File: config.mk
export PLATFORM = asap7
export DESIGN_NAME = pulse_count_multi
export DESIGN_NICKNAME = d
export VERILOG_FILES = /design/src/rtl/pulse_count_multi.sv
export SDC_FILE = /design/constraint.sdc
export NUM_CORES = 1
export LEC_CHECK = 0
export ABC_AREA = 1
export BUFFER_PORTS_ARGS = -buffer_cell BUFx2_ASAP7_75t_R
export CAP_MARGIN = 25
export CELL_PAD_IN_SITES_DETAIL_PLACEMENT = 0
export CELL_PAD_IN_SITES_GLOBAL_PLACEMENT = 1
export CORE_MARGIN = 1
export CORE_UTILIZATION = 33
export CORNER = BC
export DETAILED_ROUTE_END_ITERATION = 12
export GPL_ROUTABILITY_DRIVEN = 0
export GPL_TIMING_DRIVEN = 0
export PLACE_DENSITY = 0.71
export SYNTH_ARGS = -nofsm -noshare
export SYNTH_HDL_FRONTEND = slang
export SYNTH_SLANG_ARGS = --single-unit
File: constraint.sdc
# times in ps, capacitances in fF
create_clock -name i_clk -period 435 [get_ports i_clk]
set_input_delay 87 -clock i_clk [delete_from_list [all_inputs] [get_ports i_clk]]
set_output_delay 87 -clock i_clk [all_outputs]
set_load 1 [all_outputs]
File: src/rtl/pulse_count_multi.sv
// Multi-channel pulse counter with a shared programmable terminal count,
// per-channel wrap/one-shot behaviour and an atomic snapshot readback.
module pulse_count_multi #(
    parameter int CH          = 4,
    parameter int COUNT_WIDTH = 16,
    parameter int EDGE_MODE   = 1,
    localparam int SEL_W      = (CH > 1) ? $clog2(CH) : 1
) (
    input  logic                   i_clk,
    input  logic                   i_rst_n,
    input  logic [CH-1:0]          i_pulse,
    input  logic                   i_enable,
    input  logic                   i_clear,
    input  logic                   i_mode,
    input  logic [COUNT_WIDTH-1:0] i_terminal,
    input  logic                   i_snap,
    input  logic [SEL_W-1:0]       i_snap_sel,
    output logic [COUNT_WIDTH-1:0] o_snap_data,
    output logic                   o_snap_valid,
    output logic [CH-1:0]          o_count_equal,
    output logic [CH-1:0]          o_done
);

    localparam logic [COUNT_WIDTH-1:0] ONE  = COUNT_WIDTH'(1);
    localparam logic [SEL_W:0]         CH_L = (SEL_W + 1)'(CH);

    logic [CH-1:0]          r_pulse_q;
    logic [CH-1:0]          r_pulse_q2;
    logic [COUNT_WIDTH-1:0] r_count  [CH];
    logic [COUNT_WIDTH-1:0] r_shadow [CH];
    logic [CH-1:0]          r_done;
    logic [CH-1:0]          r_count_equal;
    logic                   r_snap_valid;

    logic [CH-1:0]          w_event;
    logic [CH-1:0]          w_count_en;
    logic                   w_term_zero;
    logic [COUNT_WIDTH-1:0] w_term_m1;
    logic [COUNT_WIDTH-1:0] w_count_nxt [CH];
    logic [CH-1:0]          w_hit_nxt;
    logic [CH-1:0]          w_done_nxt;

    generate
        if (EDGE_MODE != 0) begin : g_edge
            assign w_event = r_pulse_q & ~r_pulse_q2;
        end else begin : g_level
            assign w_event = r_pulse_q;
        end
    endgenerate

    // A channel that has finished its one-shot ignores events until clear/reset.
    assign w_count_en  = w_event & {CH{i_enable}} & ~r_done;
    assign w_term_zero = (i_terminal == '0);
    assign w_term_m1   = i_terminal - ONE;

    // The >= compare makes a terminal lowered below a running count hit on
    // the very next event instead of running out the full counter range.
    always_comb begin
        for (int i = 0; i < CH; i++) begin
            w_count_nxt[i] = r_count[i];
            w_hit_nxt[i]   = 1'b0;
            w_done_nxt[i]  = r_done[i];
            if (w_count_en[i]) begin
                if (w_term_zero) begin
                    w_count_nxt[i] = r_count[i] + ONE;
                    w_hit_nxt[i]   = &r_count[i];
                end else if (r_count[i] >= w_term_m1) begin
                    w_hit_nxt[i] = 1'b1;
                    if (i_mode) begin
                        w_count_nxt[i] = i_terminal;
                        w_done_nxt[i]  = 1'b1;
                    end else begin
                        w_count_nxt[i] = '0;
                    end
                end else begin
                    w_count_nxt[i] = r_count[i] + ONE;
                end
            end
        end
    end

    always_ff @(posedge i_clk) begin
        if (!i_rst_n) begin
            r_pulse_q     <= '0;
            r_pulse_q2    <= '0;
            r_done        <= '0;
            r_count_equal <= '0;
            r_snap_valid  <= 1'b0;
            for (int i = 0; i < CH; i++) begin
                r_count[i]  <= '0;
                r_shadow[i] <= '0;
            end
        end else begin
            r_pulse_q    <= i_pulse;
            r_pulse_q2   <= r_pulse_q;
            r_snap_valid <= i_snap;
            // Shadows take the pre-edge counts, so a same-edge event or clear is not seen.
            if (i_snap) begin
                for (int i = 0; i < CH; i++) begin
                    r_shadow[i] <= r_count[i];
                end
            end
            if (i_clear) begin
                r_done        <= '0;
                r_count_equal <= '0;
                for (int i = 0; i < CH; i++) begin
                    r_count[i] <= '0;
                end
            end else begin
                r_done        <= w_done_nxt;
                r_count_equal <= w_hit_nxt;
                for (int i = 0; i < CH; i++) begin
                    r_count[i] <= w_count_nxt[i];
                end
            end
        end
    end

    always_comb begin
        o_snap_data = '0;
        if ({1'b0, i_snap_sel} < CH_L) begin
            o_snap_data = r_shadow[i_snap_sel];
        end
    end

    assign o_snap_valid  = r_snap_valid;
    assign o_count_equal = r_count_equal;
    assign o_done        = r_done;

endmodule

==> key figures, run 1 <==
Run status
  – Outcome: finished, final reports clean

Detailed routing
  – WL M4: 267 um
  – M2 Wirelength: 1700 um
  – Via-to-Cell Ratio: 7.14
  – Initial DRC count: 75
  – DRT Wirelength: 3800 um
  – Antenna Violating Nets Remaining: 0
  – Routed length on M3: 1790 um
  – First-pass DRT Iterations: 4
  – WL/cell: 2.48 um
  – Total number of vias: 11000
  – DRC viols: 0

Critical path
  – WS Path Type: input pin to register
  – Crit-path max FO: 10
  – Capturing point of the worst reg2reg path: r_count[2][15]
  – Crit. Startpoint: i_terminal[1]
  – Slowest CP cell: NAND2x2
  – Worst reg-to-reg path cell count: 12
  – Stages on the worst setup path: 18
  – Worst setup EP type: register
  – CP cell instances: BUFx2 -> NOR2x2 -> NAND2x2 -> NOR2x2 -> NAND2x2 -> NOR2x2 -> NAND2x2 -> INVx2 -> OAI21x1 -> NAND2x1 -> NOR3x1 -> NAND2x1 -> NAND2x2 -> NOR2x2 -> BUFx6f -> NAND2x1 -> NAND2x1 -> AOI21x1
  – Crit-path leading delay family: simple AND/OR/NAND/NOR gates
  – Max incr delay on CP: 33 ps
  – Critical path launch point type: input pin
  – RR Startpoint: r_count[2][0]
  – Crit path buf inv count: 3
  – Worst setup endpoint: r_count[2][14]
  – Reg2Reg Setup Slack: 139 ps
  – Critical Path AT: 437 ps
  – CP required: 479 ps

Timing
  – Crit share post-route: 90.3%
  – Worst Skew: 5.44 ps
  – RSZ-0062 raised after global routing: false
  – Setup-failing EPs final: 0
  – Final count of pins violating max slew: 0
  – Max_slew headroom: 73.7%
  – Final min period: 393 ps
  – Final worst slack: 42.2 ps
  – Slew of the pin with the lowest slew margin: 84.2 ps
  – Max Clk Rate: 2550 MHz
  – Hold Vio Cnt, Final: 0

Finish
  – Area growth from synthesis to layout: 10.5%
  – Final #Nets: 1392
  – Inserted Diodes: 0
  – Layout cell share with drive strength beyond 1: 21.4%
  – Filler Cells Inserted: 2299
  – Fin util: 36.9%

CTS
  – Clock latency on the worst-skew pair: 62 ps
  – H-tree depth: 4
  – Clk pin slew, worst setup/hold paths: 11 ps
  – CTS Buf Count: 17
  – CTS tree: built
  – # hold bufs at CTS: 0
  – Clk sinks: 145
  – Clock Root Buffer: BUFx8
  – Post-CTS Setup Inserts: 0
  – Clock Tree Buf Depth: 2
  – Post-CTS Resized: 0

Yosys
  – Post-synth ARST share: 0%
  – #FFs+latches synth: 145
  – Area share of the largest cell type after synthesis: 27.6%
  – Synth Net Count: 1325
  – YS warnings: 1
  – Synth top area cells: DFFHQNx1 28%, OAI21x1 12%, NAND2x1 10%, NOR2x1 6.6%, INVx1 6.0%
  – Yosys top cell by area: DFFHQNx1
  – Post-synthesis cell area: 153 sq um
  – Most used DFF post-synth: DFFHQNx1
  – Post-synthesis cell count: 1297
  – Mean post-synth cell area: 0.118 sq um
  – Register area share after synthesis: 27.6%
  – Synth cell types: 37

Place
  – Post-DP HPWL: 3150 um
  – Post-Place Setup Slack: -12.5 ps
  – Port Buf Inserts: 48

Power and ir drop
  – Clock network fraction of design power: 52.7%
  – Pleak: 0.110 uW
  – Int Pwr: 990 uW
  – Sequential power share: 37.3%
  – IR drop worst, VDD: 0.00604 V
  – Switch share: 27.1%
  – Cell Pwr Density: 8030 mW/mm^2
  – Total power: 1360 uW
  – Logic pwr share: 10.0%
  – P_sw: 369 uW

Die
  – Die W: 23.5 um
  – Initial core utilization: 33.4%
  – Die area: 554 sq um
  – Die Y-Extent: 23.5 um
  – Rows: 79
  – Core box area: 458 sq um
  – I/O Pins: 53

Global routing
  – Global-route wire length before repair: 5650 um
  – Vias in the first global route: 9909
  – Overall fraction of global-route tracks in use: 8.33%
  – Largest net degree at the start of global routing: 17
  – Overflow after GRT: 0

Worst hold path
  – Hold Crit Class: register to register

Flow run
  – Max-cap violations: 0
## cells by family after synthesis
group,after synthesis,synth area share (%)
flops,145,27.6
buf+inv,268,9.16
compound gates,385,28.7
simple gates,433,27.8
fa+ha+maj,7,0.600
xor+xnor,59,6.18
## through the flow
step,std cells,hold slack [ps],TNS [ps],instance area [sq um]
finish,1535,36.4,0,169
global route,1535,33.3,0,169
CTS,1535,33.6,0,169
detailed placement,1503,36.6,-344,161
global placement,1503,36.4,-309,161
floorplan,1297,35.3,0,153
## area by class of cell
| cell class | instances | area [sq um] | share of cell area, % |
|---|---|---|---|
| Multi-Input combinational cell | 884 | 96.9 | 57.2 |
| Clock buffer | 19 | 6.18 | 3.65 |
| Clock inverter | 13 | 1.82 | 1.08 |
| Sequential cell | 145 | 42.3 | 25.0 |
| Buffer | 53 | 4.53 | 2.68 |
| Inverter | 215 | 9.49 | 5.61 |
| Timing Repair Buffer | 48 | 3.50 | 2.07 |
| Tap cell | 158 | 4.61 | 2.72 |
## power by group through the flow
stage / Clock [uW] / Combinational (uW) / Sequential [uW]
detailed placement: 0 / 136 / 522
finish: 716 / 136 / 507
floorplan: 0 / 104 / 522
CTS: 723 / 136 / 507
global placement: 0 / 136 / 522
global route: 739 / 142 / 506
## worst min-delay path by stage
| stage | from | endpoint | slack [ps] | cells past startpoint |
|---|---|---|---|---|
| finish | r_pulse_q[0] | r_pulse_q2[0] | 36 | 1 |
| floorplan | o_done[2] | o_done[2] | 35 | 1 |
| detailed placement | o_done[2] | o_done[2] | 37 | 1 |
| global route | i_pulse[0] | r_pulse_q[0] | 33 | 2 |
| global placement | o_done[2] | o_done[2] | 36 | 1 |
| CTS | i_pulse[1] | r_pulse_q[1] | 34 | 2 |
## placed cells by master, fill, tap and decap left out, drive strengths merged, types with 7 or more instances in the layout
cell	netlist	layout
NOR3	10	10
AO21	76	76
AOI22	7	7
NAND3	34	34
OAI21	155	155
NOR2	122	122
AND3	7	7
DFFHQN	145	145
MAJ	7	7
NAND2	185	185
AO22	66	66
BUF	53	120
AND2	66	66
AOI21	70	70
XOR2	55	55
INV	215	226
## state kept, by name, indices dropped and copies added, names as in the netlist
signal and count:
r_count 64, o_done 4, o_count_equal 4, r_pulse_q2 4, r_shadow 64, o_snap_valid 1
r_pulse_q 4
## layer usage
layer	up-vias	GRT usage (%)	part of all wire (%)
M5	0	1.13	1.1
M3	419	16.1	47
M2	6192	21.0	45
M1	4310	-	-
M6	0	0	0
M7	-	0	0
M4	38	2.34	7.0
## synth_stat cells, types with 2 or more instances
cell and n:
MAJx2 7, NOR2x1 115, DFFHQNx1 145, XOR2x2 55, BUFx3 3, AO22x1 66, NAND2x2 8, AOI21x1 70
AO21x1 76, AO32x1 2, NOR3x1 9, INVx2 3, AND2x2 66, NAND2x1 177, OA21x2 4, NAND3x1 32
AND3x1 6, OAI22x1 2, INVx1 211, XNOR2x2 4, OAI21x1 155, NAND3x2 2, BUFx6f 8, BUFx2 41
AOI22x1 7, AND4x1 4, NOR2x2 7, OR4x1 3
(Power assumes the default switching activity.)
==> run 2, diff against run 1 <==
--- a/config.mk
+++ b/config.mk
@@ -11,4 +11,5 @@
 export CELL_PAD_IN_SITES_DETAIL_PLACEMENT = 0
 export CELL_PAD_IN_SITES_GLOBAL_PLACEMENT = 1
+export CORE_ASPECT_RATIO = 0.7
 export CORE_MARGIN = 1
 export CORE_UTILIZATION = 33
==> constraint.sdc (replaced) <==
# times in ps, capacitances in fF
create_clock -name i_clk -period 435 [get_ports i_clk]
set_input_delay 43.5 -clock i_clk [delete_from_list [all_inputs] [get_ports i_clk]]
set_output_delay 43.5 -clock i_clk [all_outputs]
set_load 1 [all_outputs]
==> run 2 against run 1 <==
Effect of this change: clock-buffer cell count is 11 higher; global-route usage rose by 0.31 points; setup slack improved by 29 ps; design area is 0.80% higher; hold slack worse by 31 ps; sequential share of layout area shrank 0.20 points; first-iteration DRC count rose by 150%; largest cell class unchanged; die area is 0.25% higher; non-clock buffer count up 4; wire length grew 4.9%; via count grew 2.5%.
==> key figures, run 2 (synthesized netlist as in run 1, its figures left out) <==
CTS
  – H-tree depth: 4 (unchanged)
  – Clock Root Buffer: BUFx8
  – CTS Buf Count: 17 (unchanged)
  – CTS tree: built
  – Clk pin slew, worst setup/hold paths: 10 ps (about the same)
  – Clock Tree Buf Depth: 2 (unchanged)
  – Clock latency on the worst-skew pair: 63 ps (about the same)
  – Clk sinks: 145 (unchanged)
  – Post-CTS Resized: 0 (unchanged)

Detailed routing
  – Total number of vias: 11200 (+2.5%)
  – Via-to-Cell Ratio: 7.27 (+1.8%)
  – DRC viols: 0 (unchanged)
  – Antenna Violating Nets Remaining: 0 (unchanged)
  – Initial DRC count: 187 (+150%)
  – WL/cell: 2.58 um (+4.1%)
  – First-pass DRT Iterations: 4 (unchanged)
  – DRT Wirelength: 3990 um (+4.9%)

Finish
  – Filler Cells Inserted: 2249 (-2.2%)
  – Layout cell share with drive strength beyond 1: 21.5% (+0.17 points)
  – Inserted Diodes: 0 (unchanged)
  – Biggest regs: r_count (64), r_shadow (64)
  – Most common cell after layout, fill and taps aside: INVx1
  – Fin util: 37.3% (+0.33 points)
  – Commonest cells after routing, fill and taps aside: 211 x INVx1, 177 x NAND2x1, 155 x OAI21x1, 145 x DFFHQNx1, 115 x NOR2x1
  – Area growth from synthesis to layout: 11.4%
  – Final #Nets: 1396 (+0.29%)

Critical path
  – Worst setup EP type: register
  – Critical Path AT: 408 ps (-28 ps)
  – Max incr delay on CP: 35 ps (+3 ps)
  – CP cell instances: BUFx2 -> NOR2x1 -> NAND2x1 -> NOR2x2 -> NAND2x2 -> NOR2x2 -> AOI21x1 -> NOR2x1 -> XOR2x2 -> NAND3x1 -> NOR2x1 -> NOR2x2 -> NAND2x2 -> BUFx6f -> OAI21x1 -> OAI21x1
  – Crit path buf inv count: 2 (-1)
  – Worst reg-to-reg path cell count: 12 (unchanged)
  – Critical path launch point type: input pin
  – CP required: 479 ps (about the same)
  – Capturing point of the worst reg2reg path: r_count[2][15]
  – Reg2Reg Setup Slack: 136 ps (-3 ps)
  – RR Startpoint: r_count[2][0]
  – Crit-path max FO: 10 (unchanged)
  – WS Path Type: input pin to register
  – Slowest CP cell: NAND2x2
  – Crit-path leading delay family: simple AND/OR/NAND/NOR gates

Flow run
  – Max-cap violations: 0 (unchanged)

Die
  – I/O Pins: 53 (unchanged)
  – Rows: 66 (-16%)
  – Die Y-Extent: 20.0 um (-15%)
  – Die W: 27.7 um (+18%)
  – Initial core utilization: 33.4% (about the same)
  – Die area: 556 sq um (+0.25%)
  – Core box area: 458 sq um (about the same)

Timing
  – Total negative slack: 0 ps (unchanged)
  – Final count of pins violating max slew: 0 (unchanged)
  – RSZ-0062 raised after global routing: false
  – Hold Vio Cnt, Final: 0 (unchanged)
  – Slew of the pin with the lowest slew margin: 93.8 ps (+9.53 ps)
  – Worst Skew: 7.93 ps (+2.49 ps)
  – Setup-failing EPs final: 0 (unchanged)
  – Max Clk Rate: 2750 MHz (+8.0%)
  – Final min period: 364 ps (-29.0 ps)
  – Crit share post-route: 83.6% (-6.7 points)
  – Max_slew headroom: 70.7% (-3.0 points)

Global routing
  – Global-route wire length before repair: 5790 um (+2.6%)
  – Largest net degree at the start of global routing: 17 (unchanged)
  – Overflow after GRT: 0 (unchanged)
  – Vias in the first global route: 9836 (-0.74%)
  – Overall fraction of global-route tracks in use: 8.64% (+0.31 points)

Place
  – Post-DP HPWL: 3290 um (+4.7%)
  – Port Buf Inserts: 48 (unchanged)

Worst hold path
  – Worst Hold Endpoint: r_pulse_q[1]
  – WHS Path Cells: 2 (+1)
  – Hold Crit Class: input pin to register
  – Hold_sp: i_rst_n

Power and ir drop
  – Cell Pwr Density: 8610 mW/mm^2 (+7.3%)
  – Pleak: 0.111 uW (+1.5%)
  – IR drop worst, VDD: 0.00421 V (-30%)

Run status
  – Outcome: finished, final reports clean
-- run 2: cell count changes in the layout (fill, tap and decap cells not counted), moves of 3 or more --
| cell | change |
|---|---|
| BUFx12 | +6 |
| BUFx2 | +5 |
| INVx5 | -4 |
| INVx6 | -3 |
-- run 2: metal layers --
layer	routed length, um	GRT usage, %	share of wire, %	up-vias
M1	-	-	-	4317
M2	1880	24.0	47	6317
M3	1660	14.5	42	534
M4	383	2.67	9.6	67
M5	58	1.39	1.5	0
M6	0	0	0	0
M7	0	0	0	-
-- run 2: worst max path at each step --
stage                                 to     startpoint  cells past startpoint
after floorplan           r_count[3][11]  i_terminal[0]                     16
after global placement     r_count[3][2]  i_terminal[4]                     16
after global routing      r_count[2][14]  i_terminal[4]                     18
after detailed placement   r_count[3][0]  i_terminal[4]                     16
final                      r_count[3][3]  i_terminal[4]                     16
after CTS                      o_done[0]  i_terminal[4]                     17
-- run 2: area by class of cell --
class	count	area [sq um]	share of cell area, %
well taps	166	4.84	2.84
multi-input cells	884	96.9	56.8
clock buffers	30	8.76	5.14
flip-flops and latches	145	42.3	24.8
repair buffers	52	3.79	2.22
plain buffers	53	4.53	2.66
clock inverters	1	0.0729	0.0427
inverters	215	9.49	5.56
-- run 2: what timing repair did --
| action | CTS | global route |
|---|---|---|
| hold buffers | 4 | 0 |
| setup buffers | 0 | 0 |
| hold endpoints to repair | 4 | 0 |
-- run 2: stage by stage --
| step | power (uW) | hold slack, ps | setup slack, ps | instances | area (sq um) |
|---|---|---|---|---|---|
| after floorplan | 626 | 35.3 | 81.2 | 1297 | 153 |
| after global placement | 659 | 36.5 | 22.7 | 1511 | 162 |
| after detailed placement | 660 | 36.7 | 20.2 | 1511 | 162 |
| after CTS | 1480 | 2.47 | 79.1 | 1546 | 171 |
| after global routing | 1490 | 4.29 | 59.7 | 1546 | 171 |
| final | 1470 | 5.68 | 71.3 | 1546 | 171 |
-- run 2: power breakdown --
group / switching (uW) / internal, uW
clock network: 243 / 580
logic: 90.5 / 48.2
registers: 1.25 / 506
==> run 3, diff against run 2 <==
clock period = 358 ps   (was 435 ps; I/O delays follow)
==> run 3 against run 2 <==
Effect of this change: critical path depth unchanged; hold slack better by 4.7 ps; utilization up 0.26 points; first-iteration DRC count down 14%; via count up 0.66%; critical path type unchanged; largest cell class unchanged; clock-buffer cell count unchanged; non-clock buffer count up 15; die area unchanged; sequential power up 21%; power up 22%; flip-flop and latch count unchanged; cell count up 0.97%; largest power group unchanged.
==> key figures, run 3 (synthesized netlist as in run 1, its figures left out) <==
Detailed routing
  – Initial DRC count: 160 (-14%)
  – Total number of vias: 11300 (+0.66%)
  – DRT Wirelength: 3990 um (+0.10%)
  – Antenna Violating Nets Remaining: 0 (unchanged)
  – DRC viols: 0 (unchanged)
  – First-pass DRT Iterations: 2 (-2)
  – Via-to-Cell Ratio: 7.24 (-0.31%)
  – WL/cell: 2.56 um (-0.86%)

Place
  – Post-Place Setup Slack: -49.1 ps (-69.3 ps)
  – Placed Area: 162 sq um (unchanged)
  – Port Buf Inserts: 48 (unchanged)
  – Post-DP HPWL: 3290 um (unchanged)

Timing
  – Max_slew headroom: 70.7% (about the same)
  – RSZ-0062 raised after global routing: false
  – Fin Hold WS: 10.4 ps (+4.67 ps)
  – Setup-failing EPs final: 0 (unchanged)
  – Hold Vio Cnt, Final: 0 (unchanged)
  – Worst Skew: 8.44 ps (+0.513 ps)
  – Slew of the pin with the lowest slew margin: 93.7 ps (-0.0832 ps)
  – Max Clk Rate: 2920 MHz
  – Final min period: 342 ps
  – Final count of pins violating max slew: 0 (unchanged)
  – Crit share post-route: 95.7%
  – Final worst slack: 15.5 ps (-55.8 ps)

Die
  – Initial core utilization: 33.4% (unchanged)
  – Core box area: 458 sq um (unchanged)
  – Die W: 27.7 um (unchanged)
  – Die Y-Extent: 20.0 um (unchanged)
  – Die area: 556 sq um (unchanged)
  – Rows: 66 (unchanged)
  – I/O Pins: 53 (unchanged)

Global routing
  – Largest net degree at the start of global routing: 17 (unchanged)
  – Global-route wire length before repair: 5800 um (+0.12%)
  – Vias in the first global route: 9872 (+0.37%)
  – Overflow after GRT: 0 (unchanged)
  – Overall fraction of global-route tracks in use: 8.65% (about the same)

CTS
  – Clock latency on the worst-skew pair: 64 ps (about the same)
  – Post-CTS Resized: 0 (unchanged)
  – Clock Tree Buf Depth: 2 (unchanged)
  – CTS Buf Count: 17 (unchanged)
  – Clk sinks: 145 (unchanged)
  – CTS tree: built
  – Clock Root Buffer: BUFx8
  – H-tree depth: 4 (unchanged)
  – Clk pin slew, worst setup/hold paths: 10 ps (about the same)

Worst hold path
  – Hold Crit Class: input pin to register

Finish
  – Layout cell share with drive strength beyond 1: 22.4% (+0.84 points)
  – Commonest cells after routing, fill and taps aside: 211 x INVx1, 177 x NAND2x1, 155 x OAI21x1, 145 x DFFHQNx1, 115 x NOR2x1
  – Biggest regs: r_count (64), r_shadow (64)
  – Final instance area: 172 sq um (+0.70%)
  – Final #Nets: 1411 (+1.1%)
  – Area growth from synthesis to layout: 12.2%
  – Most common cell after layout, fill and taps aside: INVx1
  – Inserted Diodes: 0 (unchanged)
  – Filler Cells Inserted: 2253 (+0.18%)

Critical path
  – Critical Path AT: 385 ps (-23 ps)
  – Critical path launch point type: input pin
  – WS Path Type: input pin to register
  – Crit-path max FO: 10 (unchanged)
  – Worst setup EP type: register
  – CP required: 400 ps (-79 ps)

Power and ir drop
  – IR drop worst, VDD: 0.00510 V (+21%)
  – Pleak: 0.113 uW (+1.1%)
  – Cell Pwr Density: 10400 mW/mm^2 (+21%)

Flow run
  – Max-cap violations: 0 (unchanged)

Run status
  – Outcome: finished, final reports clean
[run 3: stage by stage]
step	power (uW)	util [%]	TNS, ps	std cells
floorplan	761	-	0	1297
global placement	801	35.3	-2488	1511
detailed placement	802	35.3	-2636	1511
CTS	1790	37.4	0	1554
global route	1820	37.5	0	1561
finish	1790	37.5	0	1561
[run 3: power breakdown]
group	switching [uW]	internal (uW)	total (uW)
Combinational	111	60.1	171
Clock	297	705	1000
Sequential	1.51	615	617
[run 3: worst paths after layout]
path / slack, ps / depth (start not counted) / from / endpoint
max reg2reg: 56 / 12 / r_count[2][0] / r_count[2][15]
max: 16 / 16 / i_terminal[9] / o_done[0]
min: 10 / 3 / i_rst_n / r_pulse_q[1]
min reg2reg: 35 / 1 / r_pulse_q[0] / r_pulse_q2[0]
[run 3: critical path, stage by stage]
cell	delay [ps]
BUFx2	17
NOR2x2	16
NAND2x1	26
INVx1	31
NAND3x2	37
NOR2x1	23
NOR2x2	21
INVx1	16
AO21x1	19
AO21x1	21
NOR2x1	11
NAND2x1	8
OAI21x1	41
BUFx6f	28
NAND2x1	9
AOI21x1	9
[run 3: routing by layer]
| metal | global-route usage, % | wire, um | up-vias | share of wire [%] |
|---|---|---|---|---|
| M1 | - | - | 4347 | - |
| M2 | 24.0 | 1910 | 6357 | 48 |
| M3 | 14.5 | 1660 | 540 | 42 |
| M4 | 2.67 | 357 | 65 | 8.9 |
| M5 | 1.39 | 58 | 0 | 1.5 |
| M6 | 0 | 0 | 0 | 0 |
| M7 | 0 | 0 | - | 0 |
[run 3: final cells by class]
| cell class | instances | area (sq um) | share of cell area [%] |
|---|---|---|---|
| clock inverters | 1 | 0.0729 | 0.0424 |
| well taps | 166 | 4.84 | 2.82 |
| flip-flops and latches | 145 | 42.3 | 24.6 |
| plain buffers | 53 | 4.53 | 2.64 |
| inverters | 215 | 9.49 | 5.52 |
| clock buffers | 30 | 8.76 | 5.10 |
| repair buffers | 67 | 4.99 | 2.90 |
| multi-input cells | 884 | 96.9 | 56.4 |
[run 3: what timing repair did]
action	CTS	global route
hold endpoints to repair	4	0
hold buffers	12	0
setup buffers	0	7
setup endpoints to repair	0	27
